[config.mk]
export PLATFORM = ihp-sg13g2
export DESIGN_NAME = fifo_stream_reader
export DESIGN_NICKNAME = d
export VERILOG_FILES = /design/src/rtl/fifo_stream_reader.sv
export SDC_FILE = /design/constraint.sdc
export NUM_CORES = 1
export LEC_CHECK = 0
export ABC_AREA = 1
export BUFFER_PORTS_ARGS = -buffer_cell sg13g2_buf_4
export CORE_MARGIN = 25
export CORE_UTILIZATION = 60
export CTS_CLUSTER_SIZE = 4
export DETAILED_ROUTE_END_ITERATION = 10
export PLACE_DENSITY = 0.86
export SLEW_MARGIN = 20
export SYNTH_ARGS = -nofsm -noshare
export SYNTH_HDL_FRONTEND = slang
export SYNTH_SLANG_ARGS = --single-unit
export TNS_END_PERCENT = 10
[constraint.sdc]
create_clock -name rd_clk -period 4.6 [get_ports rd_clk]
set_input_delay 0.23 -clock rd_clk [delete_from_list [all_inputs] [get_ports rd_clk]]
set_output_delay 0.23 -clock rd_clk [all_outputs]
set_load 0.02 [all_outputs]
[src/rtl/fifo_stream_reader.sv]
// Read-side consumer for the dual-clock FIFO. Pops first-word-fall-through words,
// re-presents them as a registered valid/ready stream through a 2-entry skid buffer,
// frames them into packets of programmable length and counts completed packets.
module fifo_stream_reader #(
  parameter int unsigned DATA_WIDTH = 8,
  parameter int unsigned LEN_WIDTH  = 8,
  parameter int unsigned CNT_WIDTH  = 16
) (
  input  logic                  rd_clk,
  input  logic                  reset_n,
  input  logic                  enable,
  input  logic [LEN_WIDTH-1:0]  pkt_len,
  input  logic                  fifo_empty,
  input  logic [DATA_WIDTH-1:0] fifo_rd_data,
  output logic                  fifo_rd_en,
  output logic                  m_valid,
  input  logic                  m_ready,
  output logic [DATA_WIDTH-1:0] m_data,
  output logic                  m_last,
  output logic [CNT_WIDTH-1:0]  pkt_count,
  output logic                  busy
);

  typedef enum logic [1:0] {StEmpty, StOne, StTwo} buf_state_e;

  buf_state_e            state_q, state_d;
  logic                  out_valid_q, out_valid_d;
  logic [DATA_WIDTH-1:0] out_data_q, out_data_d;
  logic                  out_last_q, out_last_d;
  logic                  skid_valid_q, skid_valid_d;
  logic [DATA_WIDTH-1:0] skid_data_q, skid_data_d;
  logic                  skid_last_q, skid_last_d;
  logic [LEN_WIDTH-1:0]  word_cnt_q, word_cnt_d;
  logic [LEN_WIDTH-1:0]  len_q, len_d;
  logic [CNT_WIDTH-1:0]  pkt_count_q, pkt_count_d;

  logic                  pop;
  logic                  acc;
  logic [LEN_WIDTH-1:0]  len_new;
  logic [LEN_WIDTH-1:0]  len_eff;
  logic                  pop_last;

  // Never pop while the skid holds a word, so at most two words are ever buffered.
  assign pop = enable & ~fifo_empty & ~skid_valid_q;
  assign acc = out_valid_q & m_ready;

  // Packet framing: latch the length on the first pop and tag the final word.
  always_comb begin
    len_new    = (pkt_len == '0) ? LEN_WIDTH'(1) : pkt_len;
    len_eff    = (word_cnt_q == '0) ? len_new : len_q;
    pop_last   = (word_cnt_q == (len_eff - LEN_WIDTH'(1)));
    word_cnt_d = word_cnt_q;
    len_d      = len_q;
    if (pop) begin
      if (word_cnt_q == '0) begin
        len_d = len_new;
      end
      word_cnt_d = pop_last ? '0 : (word_cnt_q + LEN_WIDTH'(1));
    end
  end

  // Skid-buffer next state; the last bit travels alongside its data word.
  always_comb begin
    state_d     = state_q;
    out_data_d  = out_data_q;
    out_last_d  = out_last_q;
    skid_data_d = skid_data_q;
    skid_last_d = skid_last_q;
    unique case (state_q)
      StEmpty: begin
        if (pop) begin
          state_d    = StOne;
          out_data_d = fifo_rd_data;
          out_last_d = pop_last;
        end
      end
      StOne: begin
        if (pop && acc) begin
          out_data_d = fifo_rd_data;
          out_last_d = pop_last;
        end else if (pop) begin
          state_d     = StTwo;
          skid_data_d = fifo_rd_data;
          skid_last_d = pop_last;
        end else if (acc) begin
          state_d = StEmpty;
        end
      end
      StTwo: begin
        if (acc) begin
          state_d    = StOne;
          out_data_d = skid_data_q;
          out_last_d = skid_last_q;
        end
      end
      default: state_d = StEmpty;
    endcase
    out_valid_d  = (state_d != StEmpty);
    skid_valid_d = (state_d == StTwo);
  end

  // Completed-packet counter, wraps naturally.
  always_comb begin
    pkt_count_d = pkt_count_q + CNT_WIDTH'(acc && out_last_q);
  end

  // State registers; reset discards any buffered words.
  always_ff @(posedge rd_clk or negedge reset_n) begin
    if (!reset_n) begin
      state_q      <= StEmpty;
      out_valid_q  <= 1'b0;
      out_data_q   <= '0;
      out_last_q   <= 1'b0;
      skid_valid_q <= 1'b0;
      skid_data_q  <= '0;
      skid_last_q  <= 1'b0;
      word_cnt_q   <= '0;
      len_q        <= '0;
      pkt_count_q  <= '0;
    end else begin
      state_q      <= state_d;
      out_valid_q  <= out_valid_d;
      out_data_q   <= out_data_d;
      out_last_q   <= out_last_d;
      skid_valid_q <= skid_valid_d;
      skid_data_q  <= skid_data_d;
      skid_last_q  <= skid_last_d;
      word_cnt_q   <= word_cnt_d;
      len_q        <= len_d;
      pkt_count_q  <= pkt_count_d;
    end
  end

  assign fifo_rd_en = pop;
  assign m_valid    = out_valid_q;
  assign m_data     = out_data_q;
  assign m_last     = out_last_q;
  assign pkt_count  = pkt_count_q;
  assign busy       = out_valid_q | skid_valid_q | (word_cnt_q != '0);

endmodule

== Word-level counts from Yosys, hierarchy flattened ==
Cells that the tools add are included.

* $add $sub $neg: 3
* Eq/ne operators: 7
* Reductions and logical operators: 10
* Shifts and indexed selects: 0
* Bitwise operators: 8
* Div/mod/pow operators: 0
* Order comparisons: 0
* Multiplexer cells: 17
* Multipliers: 0

{| class="wikitable"
|+ Operators with widths
! kind !! number
|-
| two-way mux 8 bit || 6
|-
| case mux 8 bit (3 select lines) || 1
|-
| adder 16 x 1 -> 16 bit || 1
|-
| zero test 8 bit || 2
|-
| two-way mux 2 bit || 5
|-
| adder 8 x 1 -> 8 bit, second input constant || 1
|-
| == test 8 bit || 1
|-
| nonzero test 8 bit || 1
|-
| subtractor 8 x 1 -> 8 bit, second input constant || 1
|-
| inequality test 2 bit, second input constant || 3
|-
| case mux 2 bit (3 select lines) || 1
|-
| == test 2 bit, second input constant || 2
|-
| AND reduction 4 bit || 1
|-
| AND 1 bit || 3
|-
| two-way mux 1 bit || 3
|-
| inverter 1 bit || 3
|-
| case mux 1 bit (3 select lines) || 1
|-
| AND reduction 3 bit || 1
|-
| nonzero test 3 bit || 1
|-
| == test 2 x 1 -> 1 bit, second input constant || 1
|-
| logical AND 1 bit || 2
|-
| zero test 2 bit || 1
|-
| OR 1 bit || 2
|-
| nonzero test 2 bit || 1
|}

* Input port bits: 21
* Output and inout port bits: 28
* Memory bits (writable): 0
* ROM bits: 0
* Bits in latches: 0
* Logic and storage cells: 55
* Bits in registers: 54
* Memories kept: 0

== Longest topological paths before layout ==
Gate-level depths: netlist (run 1).

* Depth after elaboration: 7
* Mapped depth: 18
* Gate-level depth less buffers: 18

== Worst setup path after synthesis (run 1) ==
Ideal clock, no wire load.

* Path type: reg2reg
* Start: register out_valid_q, in the netlist m_valid
* End: register pkt_count_q[15], in the netlist pkt_count[15]
* Slack: 2.902 ns
* Period minus slack after synthesis: 1.698 ns
* Path buffers: 0
* Library setup time: 0.124 ns
* Required time: 4.476 ns
* Cell stages (with the launch flop): 19
* Data arrival time: 1.574 ns
* Cells stage by stage: dfrbpq_1 nand2_2 nor2b_2 nand2_2 nor2b_2 nand2_2 nor2b_2 nand2_2 nor2b_2 nand2_2 nor2b_2 nand2_1 nor2b_2 nand2_1 nor2b_2 nand2_1 nor2b_1 nand2_1 xnor2_1

* Longest elaborated chain between the ends: 3

{| class="wikitable"
|+ Ends and longest elaborated chain
! what !! RTL line !! RTL
|-
| start: declaration || 27 || <nowiki>logic out_valid_q, out_valid_d;</nowiki>
|-
| start signal: assignment || 122 || <nowiki>out_valid_q <= out_valid_d;</nowiki>
|-
| AND 1 bit || 45 || <nowiki>assign acc = out_valid_q & m_ready;</nowiki>
|-
| logical AND 1 bit || 104 || <nowiki>pkt_count_d = pkt_count_q + CNT_WIDTH'(acc && out_last_q);</nowiki>
|-
| adder 16 x 1 -> 16 bit || 104 ||
|-
| via pkt_count_d[15] || 35 || <nowiki>logic [CNT_WIDTH-1:0] pkt_count_q, pkt_count_d;</nowiki>
|-
| end signal: assignment || 130 || <nowiki>pkt_count_q <= pkt_count_d;</nowiki>
|-
| end: declaration || 35 ||
|}

The timed path passes the listed nets, and every way through them passes these cells.
A chain may end at the register's enable or synchronous reset.

== Worst setup path in the final report (run 1) ==
* Start: register word_cnt_q[0]
* End: register word_cnt_q[7]

* Longest elaborated chain between the ends: 5
* Elaborated cells between the ends (all ways): 6
* Those cells by class: 2 x add/sub; 1 x eq/ne; 2 x mux; 1 x reduce/logical

{| class="wikitable"
|+ Ends and longest elaborated chain
! what !! RTL line !! RTL
|-
| start: declaration || 33 || <nowiki>logic [LEN_WIDTH-1:0] word_cnt_q, word_cnt_d;</nowiki>
|-
| start signal: assignment || 128 || <nowiki>word_cnt_q <= word_cnt_d;</nowiki>
|-
| zero test 8 bit || 50 || <nowiki>len_eff = (word_cnt_q == '0) ? len_new : len_q;</nowiki>
|-
| two-way mux 8 bit || - ||
|-
| subtractor 8 x 1 -> 8 bit || 51 || <nowiki>pop_last = (word_cnt_q == (len_eff - LEN_WIDTH'(1)));</nowiki>
|-
| == test 8 bit || 51 ||
|-
| two-way mux 8 bit * || 58 || <nowiki>word_cnt_d = pop_last ? '0 : (word_cnt_q + LEN_WIDTH'(1));</nowiki>
|}

Mark *: on every way between the ends. The rest lies on a longest branch, timed or not.

==> out/results.ini, run 1 <==
[drt]
wl_metal3_mm=3.61
post-route-drc-count=0
routedWlPerCell_um=22.0
drt-initial-drc-count=184
vias=2126
final_antenna_net_count=0
drt_pass1_iterations=4
wl_mm=8.42
avgViaCountPerCell=5.55
metal4_length_um=116
wl_metal2_mm=4.69

[clock_network]
ctsHtreeMaxLevel=3
cts_tree=done
cts_resized=0
root_buffer=buf_4
hold_buffers=0
clk_pin_slew_worst_paths_ps=50
cts_num_sinks=53
cts_buffer_depth=2
cts_setup_buffers=0
clk_latency_ps=230
numCtsBuffers=9

[synth]
syn_area_per_cell_um2=15.7
synth_area_leaders=dfrbpq_1 (53%), nand2_1 (7.8%), nor2_1 (6.2%)
synth_common_cells=dfrbpq_1 (53), nand2_1 (53), nor2_1 (42)
synth_cell_types=24
synth_top_area_share_pct=52.9
synth_nets=334
ys_seq_elements=53
synthCells=313
synth_ff_type=dfrbpq_1
ys_warn_count=1
syn-cell-area_um2=4900
synth_seq_area_share_pct=52.9
yosysTopAreaCell=dfrbpq_1

[timing]
slew_headroom_pct=90.1
rsz0062_at_grt=no
skew_ps=6.70
hold_violations=0
drv_fanout=0
layout_min_cycle_time_ps=2090
maxSlewViolCount=0
fmax_mhz=478
setup_slack_ps=2510
setup_viol=0
tns_ps=0
fin_crit_sh_pct=45.4
tightest_slew_ps=249

[floorplan]
dieWidth_um=140
die_area_um2=19700
initial_utilization_pct=62.8
fp.coreArea_um2=7800
taps=0
dieHeight_um=140
io_pins=49
num_rows=23

[cells_and_area]
finalInstanceArea_um2=5800
layoutNonFillerInstCount=383
drive_above_1_share_pct=21.1
antenna_cells=0
layout.nets=403
multi_input_area_um2=2070
nFillCells=370
area_growth_pct=18.3
regArea_um2=2600

[setup_path]
cp.depth=18
required_ps=4720
end_kind=flip-flop
critPathKind=reg -> reg
reg2reg_from=word_cnt_q[0]
startpoint_type=flip-flop
worstPathArrival_ps=2210
cp_max_fo=7
crit_chain=nor2_1 > nand2_2 > nor2_2 > buf_1 > buf_1 > nand2_1 > o21ai_1 > inv_1 > nand3_1 > nand2_1 > nand2_1 > xnor2_1 > nor2_1 > nand2_1 > nor2_2 > nand2_2 > nor2_2 > nor2_1
slowest_stage=dfrbpq_1
r2r_cells=18
critPathMaxStageDelay_ps=230
cp_common_cell=nand2_1
r2r_setup_slack_ps=2510
worst-path-buf-inv=3
cpLargestDelayFamily=simple AND/OR/NAND/NOR gates
reg2reg_to=word_cnt_q[7]

[flow_run]
drv_cap=0

[global_route]
grt_use_total_pct=6.34
grt_pass1_wl_mm=14.0
grt_max_degree=9
antenna_found_initial=0
grt_pass1_vias=2190
grt-ovfl-total=0

[placement]
post-place-ws_ps=2560
placed_cell_area_um2=5660
gp_congestion=0.506
dp_hpwl_mm=6.81
dp.cells=371
io_buffers=48

[power]
power_frac_seq_pct=61.1
p_int_mw=1.03
p_sw_share_pct=26.1
totalPowerFinal_mw=1.39
p_leak_nw=158
power.net_switching_mw=0.363
combPwrFrac_pct=26.6
clockPowerShare_pct=12.3
vdd_drop_max_mv=2.70
power_density_nw_per_um2=239

[run_status]
status=finished clean

[worst_hold_path]
min-delay-start=fifo_rd_data[0]
hold_path_class=in -> reg
min_path_cells=3
hold_path_end=skid_data_q[0]

final cells by class:
cell class / instances / share of cell area [%]
clock inverter: 3 / 0.281
inverter: 30 / 2.81
sequential: 53 / 44.7
timing repair buffer: 66 / 14.3
multi-input combinational: 222 / 35.6
clock buffer: 9 / 2.25
worst reg2reg max path, stage delays in order (launching register included):
cell	delay [ps]
dfrbpq_1	230
nor2_1	110
nand2_2	80
nor2_2	140
buf_1	180
buf_1	170
nand2_1	70
o21ai_1	80
inv_1	100
nand3_1	100
nand2_1	70
nand2_1	70
xnor2_1	80
nor2_1	80
nand2_1	70
nor2_2	60
nand2_2	90
nor2_2	150
nor2_1	60
cell families (layout without fill, tap and decap cells):
group           after synthesis  count (layout)  share of synthesized area, %
buf+inv                      38             108                          4.88
simple gates                149             149                          25.7
flops                        53              53                          52.9
compound gates               47              47                          8.81
xor+xnor                     26              26                          7.70
state kept, by name, summed over array words and instances, names as in the netlist:
register and flops:
pkt_count 16, len_q 8, m_data 8, skid_data_q 8, word_cnt_q 8, m_last 1
m_valid 1, skid_last_q 1, skid_valid_q 1, state_q 1
worst max-delay path by stage:
stage | startpoint | slack, ps | endpoint
2_1_floorplan | m_valid | 2900 | pkt_count[15]
3_3_place_gp | word_cnt_q[0] | 2630 | word_cnt_q[7]
3_5_place_dp | word_cnt_q[0] | 2560 | word_cnt_q[7]
4_1_cts | word_cnt_q[0] | 2530 | word_cnt_q[7]
5_1_grt | word_cnt_q[0] | 2270 | word_cnt_q[3]
6_report | word_cnt_q[0] | 2510 | word_cnt_q[7]
power groups by stage:
stage	sequential, mW	clock, mW	combinational (mW)
2_1_floorplan	0.868	0	0.221
4_1_cts	0.850	0.177	0.373
6_report	0.849	0.171	0.370
3_3_place_gp	0.854	0	0.362
3_5_place_dp	0.859	0	0.370
5_1_grt	0.860	0.195	0.418
cell usage in the layout (no fill, tap or decap):
| cell type | Yosys | final |
|---|---|---|
| nand3_1 | 11 | 11 |
| nand3b_1 | 2 | 2 |
| nor2b_2 | 7 | 7 |
| nor3_1 | 3 | 3 |
| and2_1 | 1 | 1 |
| xnor2_1 | 17 | 17 |
| inv_1 | 30 | 33 |
| nand4_1 | 2 | 2 |
| nor2b_1 | 7 | 7 |
| o21ai_1 | 27 | 27 |
| nor2_2 | 5 | 5 |
| buf_4 | 0 | 57 |
| buf_1 | 6 | 18 |
| nor3_2 | 2 | 2 |
| a21oi_1 | 19 | 19 |
| dfrbpq_1 | 53 | 53 |
| nand2b_2 | 1 | 1 |
| a21oi_2 | 1 | 1 |
| xor2_1 | 9 | 9 |
| nor2_1 | 42 | 42 |
| nand2b_1 | 5 | 5 |
| nand2_2 | 8 | 8 |
| nand2_1 | 53 | 53 |
per-stage QoR:
step / utilization (%) / hold slack [ps]
final: 74.4 / 171
after global routing: 74.4 / 159
after CTS: 74.4 / 161
after detailed placement: 72.5 / 279
after global placement: 72.5 / 272
after floorplan: - / 268
routing by layer:
layer   up-vias  global-route usage, %  share of wire (%)
Metal5        -                      0                  0
Metal4        0                      0                1.4
Metal3       31                   9.45                 43
Metal2      919                   16.8                 56
Metal1     1176                      -                  -
Note: power is estimated with default switching activity, not from simulation.
==> run 2: changes to the inputs <==
--- a/config.mk
+++ b/config.mk
@@ -8,10 +8,10 @@
 export ABC_AREA = 1
 export BUFFER_PORTS_ARGS = -buffer_cell sg13g2_buf_4
 export CORE_MARGIN = 25
-export CORE_UTILIZATION = 60
+export CORE_UTILIZATION = 56
 export CTS_CLUSTER_SIZE = 4
 export DETAILED_ROUTE_END_ITERATION = 10
-export PLACE_DENSITY = 0.86
+export PLACE_DENSITY = 0.81
 export SLEW_MARGIN = 20
 export SYNTH_ARGS = -nofsm -noshare
 export SYNTH_HDL_FRONTEND = slang
==> constraint.sdc (replaced) <==
create_clock -name rd_clk -period 2 [get_ports rd_clk]
set_input_delay 0.1 -clock rd_clk [delete_from_list [all_inputs] [get_ports rd_clk]]
set_output_delay 0.1 -clock rd_clk [all_outputs]
set_load 0.02 [all_outputs]
==> run 2 against run 1 <==
  * Critical path depth down 1
  * Clock power up 130%
  * Via count up 2.3%
  * Largest power group unchanged
  * Critical endpoint is now word_cnt_q[5]
  * Critical path type unchanged
==> out/results.ini, run 2 (synthesis results as in run 1) <==
[placement]
post-place-ws_ps=159
dp.cells=378
gp_congestion=0.487
dp_hpwl_mm=6.82
io_buffers=48
placed_cell_area_um2=5710

[timing]
tns_ps=0
hold_violations=0
slew_headroom_pct=88.2
skew_ps=6.40
setup_slack_ps=145
layout_min_cycle_time_ps=1850
drv_fanout=0
fmax_mhz=539
setup_viol=0
fin_crit_sh_pct=92.7
timing.hold.ws_ps=47.0
tightest_slew_ps=296
maxSlewViolCount=0

[setup_path]
required_ps=2110
startpoint_type=flip-flop
end_kind=flip-flop
critPathKind=reg -> reg
cp_max_fo=7
worstPathArrival_ps=1970

[cells_and_area]
drive_above_1_share_pct=21.6
largest_reg_flops=16
layout.nets=419
finalInstanceArea_um2=5950
final_cell_mix=buf_4 (57), nand2_1 (52), dfrbpq_1 (52)
antenna_cells=0
area_growth_pct=21.2
layout_commonest_cell=buf_4
layoutNonFillerInstCount=399

[flow_run]
drv_cap=0

[power]
vdd_drop_max_mv=18.3
p_sw_share_pct=26.1
clockPowerShare_pct=12.1
power_frac_seq_pct=59.8
power_density_nw_per_um2=545
combPwrFrac_pct=28.1
power.net_switching_mw=0.845
p_int_mw=2.39
p_leak_nw=193

[clock_network]
root_buffer=buf_4
clk_pin_slew_worst_paths_ps=50
clk_latency_ps=230
cts_buffer_depth=2
cts_num_sinks=53
ctsHtreeMaxLevel=3
numCtsBuffers=9
cts_tree=done

[run_status]
status=finished clean

[floorplan]
initial_utilization_pct=58.1
die_area_um2=20600
taps=0
num_rows=24
io_pins=49
dieWidth_um=144
fp.coreArea_um2=8450
dieHeight_um=144

[drt]
drt_pass1_iterations=4
post-route-drc-count=0
routedWlPerCell_um=21.5
vias=2175
final_antenna_net_count=0
wl_mm=8.59
drt-initial-drc-count=110
avgViaCountPerCell=5.45

[global_route]
grt_max_degree=9
grt_use_total_pct=5.85
grt_pass1_wl_mm=13.4
grt-ovfl-total=0
grt_pass1_vias=2216
antenna_found_initial=0

[worst_hold_path]
hold_path_class=in -> reg

[run 2: cell types whose count changed in the layout (fill, tap and decap cells not counted)]
cell	before	now
buf_1	18	32
buf_2	0	1
buf_8	0	1
dfrbpq_1	53	52
dfrbpq_2	0	1
nand2_1	53	52
nand2_2	8	9
nor2b_1	7	6
nor2b_2	7	8
[run 2: repair_timing]
item / in CTS / in global routing
setup endpoints to repair: 0 / 9
hold buffers: 0 / 0
gates resized for setup: 0 / 4
setup buffers: 0 / 9
[run 2: layout make-up]
| class | instances | area [um2] |
|---|---|---|
| Sequential cell | 53 | 2600 |
| Fill cell | 414 | 2500 |
| Multi-Input combinational cell | 222 | 2080 |
| Timing Repair Buffer | 82 | 962 |
| Inverter | 30 | 163 |
| Clock buffer | 9 | 131 |
| Clock inverter | 3 | 16.3 |
[run 2: critical path, cell delays in order, from the launching register on]
cell and delay, ps:
dfrbpq_1 220, nor2_1 90, nand2_2 80, nor2_2 140
buf_8 110, nand2b_2 50, o21ai_1 90, buf_1 120
xor2_1 130, nand2_1 70, o21ai_1 50, nand3_1 100
nor2_1 70, nand2_1 70, nor2_2 60, nand2_2 80
nor2_2 150, nor2_1 60
[run 2: power by group through the flow]
stage	sequential, mW	clock [mW]	combinational [mW]
2_1_floorplan	2.00	0	0.509
3_3_place_gp	1.95	0	0.866
3_5_place_dp	1.96	0	0.886
4_1_cts	1.94	0.403	0.888
5_1_grt	1.96	0.444	1.02
6_report	1.94	0.392	0.910
[run 2: worst paths after layout]
path / start / to / slack, ps / cells past startpoint
max in group asynchronous: reset_n / word_cnt_q[2] / 1400 / 3
min in group asynchronous: reset_n / pkt_count[3] / 70 / 1
hold / removal: fifo_rd_data[3] / skid_data_q[3] / 50 / 3
setup reg to reg: word_cnt_q[1] / word_cnt_q[5] / 150 / 17
hold reg to reg: pkt_count[8] / pkt_count[8] / 290 / 1
setup / recovery: word_cnt_q[1] / word_cnt_q[5] / 150 / 17
[run 2: metrics by stage]
stage	util (%)	total power, mW
2_1_floorplan	-	2.51
3_3_place_gp	67.5	2.81
3_5_place_dp	67.5	2.84
4_1_cts	69.3	3.23
5_1_grt	70.4	3.43
6_report	70.4	3.24
[run 2: layer usage]
| metal | GRT usage, % | up-vias | wire length, um |
|---|---|---|---|
| Metal1 | - | 1205 | - |
| Metal2 | 15.1 | 932 | 4690 |
| Metal3 | 9.03 | 38 | 3690 |
| Metal4 | 0 | 0 | 204 |
| Metal5 | 0 | - | 0 |
==> run 3: changes to the inputs <==
--- a/config.mk
+++ b/config.mk
@@ -8,10 +8,10 @@
 export ABC_AREA = 1
 export BUFFER_PORTS_ARGS = -buffer_cell sg13g2_buf_4
 export CORE_MARGIN = 25
-export CORE_UTILIZATION = 56
+export CORE_UTILIZATION = 55
 export CTS_CLUSTER_SIZE = 4
 export DETAILED_ROUTE_END_ITERATION = 10
-export PLACE_DENSITY = 0.81
+export PLACE_DENSITY = 0.84
 export SLEW_MARGIN = 20
 export SYNTH_ARGS = -nofsm -noshare
 export SYNTH_HDL_FRONTEND = slang
==> run 3 against run 2 <==
  * Worst hold slack better by 5.6 ps
  * Largest cell class unchanged
  * Die area up 1.2%
  * Global-route usage down 0.068 points
  * Clock power about the same
  * Critical path type unchanged
  * Register-to-register slack worse by 50 ps
  * Fmax down 2.6%
==> out/results.ini, run 3 (synthesis results as in run 1) <==
[run_status]
status=finished clean

[timing]
fin_crit_sh_pct=95.2
drv_fanout=0
tns_ps=0
tightest_slew_ps=245
timing.hold.ws_ps=52.6
rsz0062_at_grt=yes
maxSlewViolCount=0
setup_viol=0
fmax_mhz=525
hold_violations=0
skew_ps=7.44
setup_slack_ps=95.5
layout_min_cycle_time_ps=1900
slew_headroom_pct=90.2

[clock_network]
clk_latency_ps=230
ctsHtreeMaxLevel=3
hold_buffers=0
numCtsBuffers=9
cts_tree=done
cts_buffer_depth=2
cts_num_sinks=53
root_buffer=buf_4
clk_pin_slew_worst_paths_ps=60

[placement]
post-place-ws_ps=101
gp_congestion=0.488
io_buffers=48
dp_hpwl_mm=6.87

[global_route]
grt_use_total_pct=5.78
use_metal2_pct=14.8
grt_busiest_layer=Metal2
grt_use_metal3_pct=8.94
grt_pass1_wl_mm=13.9
grt-ovfl-total=0
grt_pass1_vias=2174
grt_max_degree=9
antenna_found_initial=0
metal4_usage_pct=0

[floorplan]
fp.coreArea_um2=8490
io_pins=49
taps=0
dieHeight_um=144
initial_utilization_pct=57.8
dieWidth_um=144
die_area_um2=20900
num_rows=24

[cells_and_area]
area_growth_pct=22.9
drive_above_1_share_pct=23.3
layout_commonest_cell=buf_4
antenna_cells=0
layout.nets=427
final_cell_mix=buf_4 (58), nand2_1 (52), dfrbpq_1 (46)
largest_reg_flops=16
fin_util_pct=71.0

[setup_path]
worstPathArrival_ps=2020
required_ps=2120
startpoint_type=flip-flop
cp_max_fo=8
end_kind=flip-flop
critPathKind=reg -> reg

[drt]
final_antenna_net_count=0
post-route-drc-count=0
drt-initial-drc-count=229
vias=2296
wl_metal3_mm=3.71
avgViaCountPerCell=5.64
wl_mm=9.02
routedWlPerCell_um=22.2
drt_pass1_iterations=4
wl_metal2_mm=5.00
metal4_length_um=315

[worst_hold_path]
hold_path_class=in -> reg

[power]
power_frac_seq_pct=59.3
power.net_switching_mw=0.871
vdd_drop_max_mv=4.56
p_leak_nw=192
combPwrFrac_pct=28.8
power_density_nw_per_um2=545
totalPowerFinal_mw=3.28
clockPowerShare_pct=11.9
p_sw_share_pct=26.5
p_int_mw=2.41

[flow_run]
drv_cap=0

-- run 3: cell count changes in the layout (fill, tap and decap cells not counted), sizes merged --
| cell | delta |
|---|---|
| buf | +8 |
-- run 3: path summary, 6_finish.rpt --
kind | depth (start not counted) | from | slack, ps | endpoint
max in group asynchronous | 4 | reset_n | 1290 | word_cnt_q[3]
max reg2reg | 17 | word_cnt_q[4] | 100 | word_cnt_q[2]
min in group asynchronous | 1 | reset_n | 60 | skid_data_q[5]
min | 3 | fifo_rd_data[5] | 50 | skid_data_q[5]
min reg2reg | 1 | pkt_count[10] | 290 | pkt_count[10]
max | 17 | word_cnt_q[4] | 100 | word_cnt_q[2]
-- run 3: stage by stage --
stage | cells | instance area, um2
floorplan | 313 | 4900
global placement | 376 | 5690
detailed placement | 376 | 5690
CTS | 388 | 5840
global route | 407 | 6030
finish | 407 | 6030
-- run 3: final cells by class --
type                       count  area (um2)
multi-input combinational    222        2080
inverter                      30         163
fill                         410        2460
clock inverter                 3        16.3
timing repair buffer          90        1030
sequential                    53        2610
clock buffer                   9         131
-- run 3: repair_timing --
item / CTS / global route
endpoints found under the setup margin: 0 / 12
gates resized for setup: 0 / 14
setup buffers: 0 / 20
-- run 3: power by group through the flow --
| stage | registers [mW] | clock network [mW] | logic [mW] |
|---|---|---|---|
| 6_report | 1.95 | 0.391 | 0.945 |
| 5_1_grt | 1.97 | 0.448 | 1.05 |
| 4_1_cts | 1.95 | 0.403 | 0.879 |
| 3_5_place_dp | 1.97 | 0 | 0.870 |
| 3_3_place_gp | 1.96 | 0 | 0.850 |
| 2_1_floorplan | 2.00 | 0 | 0.509 |
-- run 3: layer usage --
metal	part of all wire, %	vias to the layer above
Metal1	-	1216
Metal2	55	1024
Metal3	41	56
Metal5	0	-
Metal4	3.5	0
-- run 3: worst max-delay path, stage by stage, from the launching register on --
cell      delay, ps
dfrbpq_2        210
nor2_2           70
nand2_2          90
nor2_2          180
buf_8           130
nor2b_1          30
nor2_1           50
nand2_1          70
nor3_2          160
nand4_1         210
nand2b_1        100
nand2_1          60
nand2_1          40
nand2_1          50
nor2b_1          70
nand2_2          80
nor2_2          140
nor2_1           70
